<file path="config.mk">
export PLATFORM = asap7
export DESIGN_NAME = key_conditioner
export DESIGN_NICKNAME = d
export VERILOG_FILES = /design/src/rtl/key_conditioner.sv
export SDC_FILE = /design/constraint.sdc
export NUM_CORES = 1
export LEC_CHECK = 0
export BUFFER_PORTS_ARGS = -buffer_cell BUFx2_ASAP7_75t_R
export CORE_ASPECT_RATIO = 1.5
export CORE_MARGIN = 1.2
export CORE_UTILIZATION = 47
export CORNER = TC
export CTS_CLUSTER_DIAMETER = 10
export DETAILED_ROUTE_END_ITERATION = 7
export PLACE_DENSITY = 0.77
export SLEW_MARGIN = 20
export SYNTH_ARGS = -nofsm -noshare
export SYNTH_HDL_FRONTEND = slang
export SYNTH_SLANG_ARGS = --single-unit
</file>
<file path="constraint.sdc">
# times in ps, capacitances in fF
create_clock -name clk -period 650 [get_ports clk]
set_input_delay 32.5 -clock clk [delete_from_list [all_inputs] [get_ports clk]]
set_output_delay 32.5 -clock clk [all_outputs]
set_load 5 [all_outputs]
</file>
<file path="src/rtl/key_conditioner.sv">
// Key front end: synchronise, debounce and edge-detect active-low buttons
// into a debounced level plus one-cycle press/release/long-press strobes.
module key_conditioner #(
  parameter int NUM_KEYS          = 3,
  parameter int DEBOUNCE_CYCLES   = 1000000,
  parameter int LONG_PRESS_CYCLES = 50000000
) (
  input  logic                clk,
  input  logic                rst_n,
  input  logic [NUM_KEYS-1:0] key_n,
  output logic [NUM_KEYS-1:0] key_level,
  output logic [NUM_KEYS-1:0] press_pulse,
  output logic [NUM_KEYS-1:0] release_pulse,
  output logic [NUM_KEYS-1:0] long_pulse
);

  localparam int MAX_CYC =
    (DEBOUNCE_CYCLES > LONG_PRESS_CYCLES) ?
    DEBOUNCE_CYCLES : LONG_PRESS_CYCLES;
  localparam int CW = $clog2(MAX_CYC + 1);
  localparam logic [CW-1:0] DB_LAST =
    CW'(DEBOUNCE_CYCLES - 1);
  localparam logic [CW-1:0] LP_LAST =
    CW'((LONG_PRESS_CYCLES > 0) ? LONG_PRESS_CYCLES - 1 : 0);
  localparam bit LP_EN = (LONG_PRESS_CYCLES != 0);

  typedef enum logic [1:0] {
    IDLE,
    DB_PRESS,
    HELD,
    DB_RELEASE
  } state_t;

  for (genvar i = 0; i < NUM_KEYS; i++) begin : g_key
    logic [1:0]    sync;
    logic          s;
    state_t        state, state_nx;
    logic [CW-1:0] cnt, cnt_nx;
    logic          flag, flag_nx;
    logic          lvl, lvl_nx;
    logic          prs, prs_nx;
    logic          rel, rel_nx;
    logic          lng, lng_nx;

    always_ff @(posedge clk or negedge rst_n) begin
      if (!rst_n) begin
        sync <= 2'b11;
      end else begin
        sync <= {sync[0], key_n[i]};
      end
    end

    assign s = ~sync[1];

    always_ff @(posedge clk or negedge rst_n) begin
      if (!rst_n) begin
        state <= IDLE;
        cnt   <= '0;
        flag  <= 1'b0;
        lvl   <= 1'b0;
        prs   <= 1'b0;
        rel   <= 1'b0;
        lng   <= 1'b0;
      end else begin
        state <= state_nx;
        cnt   <= cnt_nx;
        flag  <= flag_nx;
        lvl   <= lvl_nx;
        prs   <= prs_nx;
        rel   <= rel_nx;
        lng   <= lng_nx;
      end
    end

    always_comb begin
      state_nx = state;
      cnt_nx   = cnt;
      flag_nx  = flag;
      lvl_nx   = lvl;
      prs_nx   = 1'b0;
      rel_nx   = 1'b0;
      lng_nx   = 1'b0;
      unique case (state)
        IDLE: begin
          if (s) begin
            state_nx = DB_PRESS;
            cnt_nx   = CW'(1);
          end
        end
        DB_PRESS: begin
          if (!s) begin
            state_nx = IDLE;
            cnt_nx   = '0;
          end else if (cnt == DB_LAST) begin
            state_nx = HELD;
            cnt_nx   = '0;
            flag_nx  = 1'b0;
            lvl_nx   = 1'b1;
            prs_nx   = 1'b1;
          end else begin
            cnt_nx = cnt + 1'b1;
          end
        end
        HELD: begin
          if (!s) begin
            state_nx = DB_RELEASE;
            cnt_nx   = CW'(1);
          end else if (LP_EN && !flag) begin
            // counter parks at the terminal value once long fires
            if (cnt == LP_LAST) begin
              lng_nx  = 1'b1;
              flag_nx = 1'b1;
            end else begin
              cnt_nx = cnt + 1'b1;
            end
          end
        end
        DB_RELEASE: begin
          if (s) begin
            state_nx = HELD;
            cnt_nx   = '0;
          end else if (cnt == DB_LAST) begin
            state_nx = IDLE;
            cnt_nx   = '0;
            lvl_nx   = 1'b0;
            rel_nx   = 1'b1;
          end else begin
            cnt_nx = cnt + 1'b1;
          end
        end
        default: begin
          state_nx = IDLE;
          cnt_nx   = '0;
        end
      endcase
    end

    assign key_level[i]     = lvl;
    assign press_pulse[i]   = prs;
    assign release_pulse[i] = rel;
    assign long_pulse[i]    = lng;
  end

endmodule

</file>
==> run summary, run 1 <==
Status -> finished clean
CP Cell Sequence -> OR5x1 > OR4x1 > OR5x1 > OR5x1 > OR5x1 > OAI21x1 > AND3x2
Max_cap viols -> 0
Crit. Startpoint -> g_key[1].cnt[0]$_DFFE_PN0P_
Synth Register Bits -> 105
Cell area after layout -> 92.80 µm²
CP top delay family -> simple AND/OR/NAND/NOR gates
Top cell by count, worst path -> OR5x1
First DRT Iteration DRCs -> 169
Clock Latency Late Sink -> 69 ps
Crit path to -> g_key[1].cnt[22]$_DFFE_PN0P_
Crit path DAT -> 542 ps
CTS tree -> built
Flop-to-flop setup slack -> 164 ps
Busiest grt layer -> M3
Crit. End Element -> flip-flop
Distinct cell type count after synthesis -> 31
RSZ-0062 raised after global routing -> no
Num ports -> 17
Buf/Inv on CP -> 0
Maximum vdd drop -> 2642 µV
TritonCTS buffer count -> 9
Rel. slew slack -> 46.86%
Post-CTS setup buffers -> 0
Gpl congestion -> 0.5371
Worst r2r dst -> g_key[1].cnt[22]$_DFFE_PN0P_
Share of layout cells above drive strength 1 -> 18.85%
Crit-path max cell delay -> 100 ps
R2R depth -> 7
Fin crit share -> 74.69%
Filler cells -> 880
Site row count -> 59
DR DRC count -> 0
Detailed placement HPWL -> 980.5 µm
Endpoints failing hold -> 0
Reg-to-reg startpoint -> g_key[1].cnt[0]$_DFFE_PN0P_
Post-CTS Hold Fix Bufs -> 14
Hold Path Class -> in -> reg
CP Max Fanout -> 10
Initial Util -> 48.33%
Final Net Count -> 679
Die Height -> 18.69 µm
Die width -> 13.26 µm
First drt pass iteration count -> 4
Sequential-to-total area share from yosys stat -> 47.87%
Sequential fraction of design power -> 42.3%
Buffer depth of the longest clock path -> 2
Switch share -> 43.53%
CP Class -> reg -> reg
Syn avg cell area -> 0.1464 µm²
Slew Limit Fails -> 0
Layout area overhead -> 11.61%
Finish-stage setup viols -> 0
Non-Filler Instances -> 797
Fmax -> 2060 MHz
Largest net degree at the start of global routing -> 66
Tmin final -> 485.5 ps
Clock root buffer -> BUFx4
CTS-repair resized insts -> 0
M2 usage in global routing -> 14.22%
Via Count -> 5,654
Routed len/inst -> 1.787 µm
Post-synthesis cell count -> 568
Leakage -> 60.78 nW
Tot GR Track Use -> 7.138%
GRT overflow -> 0
Worst path depth -> 7
Pwr Density -> 3859 nW/µm²
Crit path launch type -> flip-flop
Setup Skew -> 6.209 ps
Inst Count DP -> 767
Vias in the first global route -> 5,383
Ant diodes -> 0
Placed cell areas -> 89.39 µm²
Grt M3 use -> 16.95%
Netlist Area Pre-Place -> 83.15 µm²
Gate power share -> 27.1%
M4 Resource Use GR -> 1.347%
Reg clk slew, reported paths -> 34 ps
Cell internal pwr -> 0.2022 mW
Core area -> 172.0 µm²
Setup TNS -> 0 ps
Yosys Warn Count -> 1
Clock share of power -> 30.6%
Routed Antenna Nets -> 0
Die ar. -> 247.8 µm²
Via-per-instance ratio -> 7.094
Slowest stage cell, crit path -> DFFASRHQNx1
Worst endpoint required time -> 707 ps
Slew @ Worst Pin -> 170.0 ps
CTS Sinks -> 105
First-pass GRT wire length -> 2425 µm
Psw -> 0.1559 mW
PortBufs -> 16
Total wire length -> 1424 µm
H-tree depth -> 3
## layout make-up
cell class | count | area, µm² | share of cell area [%]
Clock inverter | 7 | 1.473 | 1.587
Clock buffer | 9 | 0.9185 | 0.9898
Inverter | 50 | 2.187 | 2.357
Timing Repair Buffer | 31 | 2.347 | 2.529
Tie cell | 105 | 4.593 | 4.949
Multi-Input combinational cell | 372 | 38.04 | 40.99
Tap cell | 118 | 3.441 | 3.708
Sequential cell | 105 | 39.80 | 42.89
## routing by layer
metal	up-vias	wire length, µm
M7	-	0
M6	0	0
M5	0	22
M4	16	92
M3	259	838
M2	3276	470
M1	2103	-
## power by group through the flow
| stage | Sequential, mW | Clock, mW | Combinational, mW |
|---|---|---|---|
| global placement | 0.154 | 0 | 0.0922 |
| CTS | 0.151 | 0.112 | 0.0964 |
| detailed placement | 0.156 | 0 | 0.0942 |
| floorplan | 0.142 | 0 | 0.104 |
| finish | 0.151 | 0.110 | 0.0972 |
| global route | 0.153 | 0.117 | 0.102 |
## stage by stage
stage	total power, mW	hold slack (ps)	utilization [%]	setup WS [ps]
after floorplan	0.2462	5.832	-	213.7
after global placement	0.2465	37.88	51.96	179.9
after detailed placement	0.2498	38.01	51.96	171.0
after CTS	0.3593	5.304	53.94	169.5
after global routing	0.3713	4.107	53.94	157.7
final	0.3581	8.659	53.94	164.5
## layout by cell type, fill, tap and decap left out, types with 2 or more instances in the layout
master	count
OR5x1	13
DFFASRHQNx1	105
NOR3x1	6
AO22x1	2
AND4x1	12
AND3x1	48
AOI21x1	13
XOR2x2	12
INVx1	50
NAND2x1	30
BUFx4	9
OA21x2	9
OR3x1	41
OR2x2	17
CKINVDCx6p67	2
AO32x1	5
BUFx2	29
OA211x2	14
AND5x1	5
TIEHIx1	105
AO21x1	27
OAI21x1	36
NOR2x1	19
AND2x2	22
INVx6	2
XNOR2x2	4
OR4x1	30
AO221x1	3
## Yosys cell counts
cell           n  share of area (%)
OR5x1         13                1.8
TIEHIx1        1              0.053
OR3x1         41                4.3
NOR2x1        19                2.0
OA21x2         9                1.1
INVx1         50                2.6
AND3x2         1               0.12
AND4x1        12                1.5
AO31x2         1               0.28
DFFASRHQNx1  105                 48
AND5x1         5               0.70
BUFx6f         2               0.35
OR2x2         17                1.8
XNOR2x2        4               0.77
NOR3x1         6                1.2
BUFx2         37                3.2
AO22x1         2               0.32
AOI21x1       13                1.8
OA211x2       14                2.0
AND3x1        48                5.0
OR4x1         30                3.7
XOR2x2        12                2.3
NAND2x1       30                3.2
NAND3x1        1               0.19
AO21x1        27                2.8
AO221x1        3               0.53
AO32x1         5               0.70
AO211x2        1               0.28
AND2x2        22                2.3
BUFx3          1               0.11
OAI21x1       36                5.0
## state kept, by name, indices dropped and copies added, names as in the netlist
register and cells:
g_key.sync 6, g_key.cnt 78, g_key.prs 3, g_key.lng 3, g_key.rel 3, g_key.flag 3, g_key.state 6, g_key.lvl 3
## logic make-up (layout without fill, tap and decap cells)
logic type      Yosys count  after routing  share of synthesized area [%]
flops                   105            105                          47.87
simple gates            245            245                          27.77
compound gates          111            111                          14.89
xor+xnor                 16             16                          3.086
buf+inv                  90             97                          6.330
other cells               1            105                        0.05260
## how the worst min path moves through the flow
stage	startpoint	endpoint	slack [ps]	depth (start not counted)
after floorplan	rst_n	g_key[0].sync[0]$_DFF_PN1_	6	0
after global placement	key_n[1]	g_key[1].sync[0]$_DFF_PN1_	38	1
after detailed placement	key_n[2]	g_key[2].sync[0]$_DFF_PN1_	38	1
after CTS	key_n[2]	g_key[2].sync[0]$_DFF_PN1_	5	4
after global routing	key_n[2]	g_key[2].sync[0]$_DFF_PN1_	4	4
final	key_n[1]	g_key[1].sync[0]$_DFF_PN1_	9	4
## tightest hold or removal path, cell delays in order
cell	delay [ps]
BUFx2	15
BUFx2	17
BUFx2	17
BUFx2	17
Power figures use the tool's default switching activity.
==> run 2: changes to the inputs <==
==> constraint.sdc (replaced) <==
# times in ps, capacitances in fF
create_clock -name clk -period 450 [get_ports clk]
set_input_delay 22.5 -clock clk [delete_from_list [all_inputs] [get_ports clk]]
set_output_delay 22.5 -clock clk [all_outputs]
set_load 5 [all_outputs]
==> run summary, run 2 (synthesized netlist as in run 1, its figures left out) <==
Crit-path max cell delay -> 76 ps (was 100 ps)
Tot GR Track Use -> 6.958% (was 7.138%)
Die width -> 13.26 µm (unchanged)
GRT overflow -> 0 (unchanged)
M4 Resource Use GR -> 1.062% (was 1.347%)
Util after Layout -> 54.31% (was 53.94%)
Detailed placement HPWL -> 1006 µm (was 980.5 µm)
Endpoints failing hold -> 9 (was 0)
CP Cell Sequence -> OR5x1 > OR4x1 > OR5x1 > OR5x1 > OR5x1 > OAI21x1 > AND3x2 (unchanged)
Hold Path Class -> in -> async (was in -> reg)
CP Max Fanout -> 5 (was 10)
Ant diodes -> 0 (unchanged)
Site row count -> 59 (unchanged)
Core area -> 172.0 µm² (unchanged)
Flop-to-flop setup slack -> 11 ps (was 164 ps)
Tmin final -> 438.6 ps (was 485.5 ps)
Max_cap viols -> 0 (unchanged)
Setup Skew -> 7.037 ps (was 6.209 ps)
R2R depth -> 7 (unchanged)
Hold_ws -> -3.576 ps (was 8.659 ps)
Maximum vdd drop -> 4203 µV (was 2642 µV)
Crit. End Element -> flip-flop (unchanged)
Max reg flops -> 78 (unchanged)
Reg clk slew, reported paths -> 36 ps (was 34 ps)
Commonest cells after routing, fill and taps aside -> DFFASRHQNx1 (105), TIEHIx1 (105), INVx1 (50), AND3x1 (48), OR3x1 (41) (unchanged)
Clock root buffer -> BUFx4 (unchanged)
Die Height -> 18.69 µm (unchanged)
Reg-to-reg startpoint -> g_key[1].cnt[4]$_DFFE_PN0P_ (was g_key[1].cnt[0]$_DFFE_PN0P_)
Busiest grt layer -> M3 (unchanged)
Routed Antenna Nets -> 0 (unchanged)
Total wire length -> 1399 µm (was 1424 µm)
Crit. Startpoint -> g_key[1].cnt[4]$_DFFE_PN0P_ (was g_key[1].cnt[0]$_DFFE_PN0P_)
Slowest stage cell, crit path -> DFFASRHQNx1 (unchanged)
DR DRC count -> 0 (unchanged)
Total power -> 0.5272 mW (was 0.3581 mW)
First DRT Iteration DRCs -> 200 (was 169)
Slew Limit Fails -> 0 (unchanged)
First drt pass iteration count -> 3 (was 4)
Largest net degree at the start of global routing -> 63 (was 66)
Fmax -> 2280 MHz (was 2060 MHz)
Status -> complete, but fails checks (was finished clean)
Fin crit share -> 97.46% (was 74.69%)
PortBufs -> 16 (unchanged)
Buffer depth of the longest clock path -> 2 (unchanged)
Top cell by count, worst path -> OR5x1 (unchanged)
Via-per-instance ratio -> 6.929 (was 7.094)
TritonCTS buffer count -> 9 (unchanged)
Failing checks -> hold timing
Routed len/inst -> 1.738 µm (was 1.787 µm)
Leakage -> 62.42 nW (was 60.78 nW)
Initial Util -> 48.33% (unchanged)
First-pass GRT wire length -> 2379 µm (was 2425 µm)
RSZ-0062 raised after global routing -> no (unchanged)
CTS-repair resized insts -> 0 (unchanged)
Worst endpoint required time -> 500 ps (was 707 ps)
Finish-stage setup viols -> 0 (unchanged)
Grt M3 use -> 16.40% (was 16.95%)
Slew @ Worst Pin -> 196.3 ps (was 170.0 ps)
Num ports -> 17 (unchanged)
Via Count -> 5,578 (was 5,654)
CTS Sinks -> 105 (unchanged)
Pwr Density -> 5643 nW/µm² (was 3859 nW/µm²)
Vias in the first global route -> 5,281 (was 5,383)
Share of layout cells above drive strength 1 -> 19.80% (was 18.85%)
Die ar. -> 247.8 µm² (unchanged)
CTS tree -> built (unchanged)
Crit path launch type -> flip-flop (unchanged)
Clock Latency Late Sink -> 70 ps (was 69 ps)
Crit path to -> g_key[1].cnt[22]$_DFFE_PN0P_ (unchanged)
Rel. slew slack -> 38.64% (was 46.86%)
Largest registers -> g_key.cnt x78, g_key.state x6, g_key.sync x6 (unchanged)
CP Class -> reg -> reg (unchanged)
Layout area overhead -> 12.36% (was 11.61%)
H-tree depth -> 3 (unchanged)
M2 usage in global routing -> 14.28% (was 14.22%)
Final Net Count -> 687 (was 679)
Gpl congestion -> 0.5516 (was 0.5371)
Crit path DAT -> 489 ps (was 542 ps)
Worst r2r dst -> g_key[1].cnt[22]$_DFFE_PN0P_ (unchanged)
Most flop-heavy register -> g_key.cnt (unchanged)
Setup TNS -> 0 ps (unchanged)
==> run 2: cell types whose count changed in the layout (fill, tap and decap cells not counted) <==
cell,change
BUFx3,+9
INVx6,-2
INVx8,+2
BUFx10,+1
BUFx2,-1
CKINVDCx6p67,-1
==> run 2: report_power, final <==
part | switching [mW] | internal, mW
sequential | 0.0257 | 0.188
combinational | 0.0900 | 0.0587
clock | 0.108 | 0.0574
==> run 2: how the worst min path moves through the flow <==
stage,endpoint,from,slack (ps)
after floorplan,g_key[0].sync[0]$_DFF_PN1_,rst_n,-4
final,g_key[2].cnt[13]$_DFFE_PN0P_,rst_n,-4
after detailed placement,g_key[1].sync[0]$_DFF_PN1_,key_n[1],28
after global placement,g_key[1].sync[0]$_DFF_PN1_,key_n[1],28
after CTS,g_key[2].cnt[13]$_DFFE_PN0P_,rst_n,0.3
after global routing,g_key[2].cnt[13]$_DFFE_PN0P_,rst_n,2
==> run 2: routing by layer <==
metal | wire [µm] | vias to the layer above
M4 | 80 | 24
M2 | 475 | 3176
M1 | - | 2119
M6 | 0 | 0
M3 | 820 | 259
M7 | 0 | -
M5 | 22 | 0
==> run 2: layout make-up <==
type                            count  area [µm²]
Tie cell                          105       4.593
Fill cell                         854       78.62
Clock inverter                      6       1.181
Inverter                           50       2.187
Tap cell                          118       3.441
Multi-Input combinational cell    372       38.04
Timing Repair Buffer               39       3.062
Sequential cell                   105       39.80
Clock buffer                       10       1.123
==> run 2: per-stage QoR <==
| step | area, µm² | setup slack, ps | cells | hold WS [ps] |
|---|---|---|---|---|
| 2_1_floorplan | 87.70 | 13.66 | 672 | -4.168 |
| 3_3_place_gp | 90.18 | 27.74 | 776 | 27.91 |
| 3_5_place_dp | 90.18 | 23.43 | 776 | 28.13 |
| 4_1_cts | 93.43 | 16.13 | 805 | 0.2667 |
| 5_1_grt | 93.43 | 5.172 | 805 | 1.644 |
| 6_report | 93.43 | 11.43 | 805 | -3.576 |
==> run 2: timing repair <==
| item | 4_1_cts | 5_1_grt |
|---|---|---|
| hold endpoints to repair | 57 | 0 |
| hold buffers | 13 | 0 |
| setup buffers | 0 | 0 |
==> run 2: critical path, delay by kind of cell (launching register included) <==
kind | cells | cell delay [ps]
compound gates | 1 | 15
flops | 1 | 76
simple gates | 6 | 329
==> run 3: changes to the inputs <==
--- a/config.mk
+++ b/config.mk
@@ -13,6 +13,7 @@
 export CTS_CLUSTER_DIAMETER = 10
 export DETAILED_ROUTE_END_ITERATION = 7
 export PLACE_DENSITY = 0.77
+export RECOVER_POWER = 50
 export SLEW_MARGIN = 20
 export SYNTH_ARGS = -nofsm -noshare
 export SYNTH_HDL_FRONTEND = slang
==> run summary, run 3 (synthesized netlist as in run 1, its figures left out) <==
Status -> finished clean (was complete, but fails checks)
Via Count -> 5,578 (unchanged)
Crit path launch type -> flip-flop (unchanged)
Cell internal pwr -> 0.3035 mW (was 0.3036 mW)
Pwr Density -> 5644 nW/µm² (was 5643 nW/µm²)
Tot GR Track Use -> 6.958% (unchanged)
Buf/Inv on CP -> 0 (unchanged)
Max_cap viols -> 0 (unchanged)
CP Max Fanout -> 5 (unchanged)
Fin crit share -> 97.46% (unchanged)
Fmax -> 2280 MHz (unchanged)
Via-per-instance ratio -> 6.929 (unchanged)
Flop-to-flop setup slack -> 11 ps (about the same)
Placed cell areas -> 90.18 µm² (unchanged)
Clock Latency Late Sink -> 70 ps (about the same)
Endpoints failing hold -> 0 (was 9)
Crit path DAT -> 489 ps (about the same)
PortBufs -> 16 (unchanged)
CTS tree -> built (unchanged)
R2R depth -> 7 (unchanged)
Cell area after layout -> 93.38 µm² (was 93.43 µm²)
Routed Antenna Nets -> 0 (unchanged)
CTS Sinks -> 105 (unchanged)
Commonest cells after routing, fill and taps aside -> DFFASRHQNx1 (105), TIEHIx1 (105), INVx1 (50), AND3x1 (48), OR3x1 (41) (unchanged)
Worst Hold Depth -> 5
Die ar. -> 247.8 µm² (unchanged)
Top cell by count, worst path -> OR5x1 (unchanged)
DR DRC count -> 0 (unchanged)
Crit. End Element -> flip-flop (unchanged)
Clock share of power -> 31.3% (about the same)
CP Class -> reg -> reg (unchanged)
Gpl congestion -> 0.5516 (unchanged)
GRT overflow -> 0 (unchanged)
Gate power share -> 28.2% (about the same)
Slew @ Worst Pin -> 281.9 ps (was 196.3 ps)
Inst Count DP -> 776 (unchanged)
Setup Skew -> 7.037 ps (unchanged)
First drt pass iteration count -> 3 (unchanged)
Worst r2r dst -> g_key[1].cnt[22]$_DFFE_PN0P_ (unchanged)
Num ports -> 17 (unchanged)
Register area -> 39.80 µm² (unchanged)
Initial Util -> 48.33% (unchanged)
First DRT Iteration DRCs -> 200 (unchanged)
Worst endpoint required time -> 500 ps (about the same)
Most flop-heavy register -> g_key.cnt (unchanged)
H-tree depth -> 3 (unchanged)
Detailed placement HPWL -> 1006 µm (unchanged)
First-pass GRT wire length -> 2379 µm (unchanged)
RSZ-0062 raised after global routing -> no (unchanged)
Largest net degree at the start of global routing -> 63 (unchanged)
Post-CTS setup buffers -> 0 (unchanged)
Total power -> 0.5270 mW (was 0.5272 mW)
Switch share -> 42.40% (was 42.39%)
Die width -> 13.26 µm (unchanged)
Sequential fraction of design power -> 40.5% (about the same)
Finish-stage setup viols -> 0 (unchanged)
Hold worst-path end -> g_key[1].sync[0]$_DFF_PN1_
Crit-path max cell delay -> 76 ps (about the same)
Hold Path Class -> in -> reg (was in -> async)
Worst Min Path Start -> key_n[1]
Rel. slew slack -> 11.91% (was 38.64%)
Psw -> 0.2235 mW (about the same)
Max reg flops -> 78 (unchanged)
Die Height -> 18.69 µm (unchanged)
Core area -> 172.0 µm² (unchanged)
Maximum vdd drop -> 4202 µV (was 4203 µV)
Total wire length -> 1398 µm (was 1399 µm)
Leakage -> 62.32 nW (was 62.42 nW)
Reg clk slew, reported paths -> 35 ps (was 36 ps)
Layout area overhead -> 12.31% (was 12.36%)
CP Cell Sequence -> OR5x1 > OR4x1 > OR5x1 > OR5x1 > OR5x1 > OAI21x1 > AND3x2 (unchanged)
Vias in the first global route -> 5,281 (unchanged)
Setup TNS -> 0 ps (unchanged)
CP top delay family -> simple AND/OR/NAND/NOR gates (unchanged)
Filler cells -> 855 (was 854)
Reg-to-reg startpoint -> g_key[1].cnt[4]$_DFFE_PN0P_ (unchanged)
Area of the multi-input gates -> 38.04 µm² (unchanged)
Largest registers -> g_key.cnt x78, g_key.state x6, g_key.sync x6 (unchanged)
TritonCTS buffer count -> 9 (unchanged)
Site row count -> 59 (unchanged)
Slew Limit Fails -> 0 (unchanged)
Final Net Count -> 687 (unchanged)
Buffer depth of the longest clock path -> 2 (unchanged)
Slowest stage cell, crit path -> DFFASRHQNx1 (unchanged)
Share of layout cells above drive strength 1 -> 19.80% (unchanged)
Non-Filler Instances -> 805 (unchanged)
Tmin final -> 438.6 ps (unchanged)
Routed len/inst -> 1.737 µm (was 1.738 µm)
Hold_ws -> 14.88 ps (was -3.576 ps)
Ant diodes -> 0 (unchanged)
Clock root buffer -> BUFx4 (unchanged)
## run 3: changes by cell type in the layout (fill, tap and decap cells not counted)
cell / delta
BUFx2: +3
BUFx3: -3
## run 3: worst reg2reg max path: cells and delay by family, from the launching register on
family	cells	stage delay [ps]
AND/OR/NAND/NOR	6	331
flip-flops	1	76
AO/OA/AOI/OAI	1	15
## run 3: final cells by class
cell class | count | share of cell area (%)
Clock inverter | 6 | 1.265
Inverter | 50 | 2.342
Tap cell | 118 | 3.685
Multi-Input combinational cell | 372 | 40.73
Sequential cell | 105 | 42.62
Timing Repair Buffer | 39 | 3.232
Tie cell | 105 | 4.918
Clock buffer | 10 | 1.202
## run 3: metrics by stage
step	setup slack [ps]	utilization, %
CTS	16.13	54.31
global placement	27.74	52.42
floorplan	13.66	-
finish	11.43	54.28
global route	5.172	54.28
detailed placement	23.43	52.42
## run 3: how the worst max path moves through the flow
stage	startpoint	to	slack (ps)	cells past startpoint
final	g_key[1].cnt[4]$_DFFE_PN0P_	g_key[1].cnt[22]$_DFFE_PN0P_	11	7
after global routing	g_key[1].cnt[4]$_DFFE_PN0P_	g_key[1].cnt[22]$_DFFE_PN0P_	5	7
after CTS	g_key[1].cnt[4]$_DFFE_PN0P_	g_key[1].cnt[22]$_DFFE_PN0P_	16	7
after detailed placement	g_key[1].cnt[4]$_DFFE_PN0P_	g_key[1].cnt[22]$_DFFE_PN0P_	23	7
after global placement	g_key[1].cnt[4]$_DFFE_PN0P_	g_key[1].cnt[22]$_DFFE_PN0P_	28	7
after floorplan	g_key[1].cnt[1]$_DFFE_PN0P_	g_key[1].cnt[22]$_DFFE_PN0P_	14	9
## run 3: repair_timing
action                    CTS  global route
gates resized for setup     0             0
hold buffers               13             0
hold endpoints to repair   57             0
## run 3: metal layers
layer / wire [µm] / vias up / GRT usage (%)
M6: 0 / 0 / 0
M2: 475 / 3174 / 14.28
M7: 0 / - / 0
M3: 818 / 261 / 16.40
M4: 81 / 24 / 1.062
M5: 22 / 0 / 1.713
M1: - / 2119 / -
## run 3: power by group through the flow
stage / clock, mW / sequential [mW] / combinational, mW
2_1_floorplan: 0 / 0.206 / 0.150
3_3_place_gp: 0 / 0.218 / 0.143
3_5_place_dp: 0 / 0.220 / 0.146
4_1_cts: 0.167 / 0.213 / 0.149
5_1_grt: 0.175 / 0.215 / 0.156
6_report: 0.165 / 0.213 / 0.149
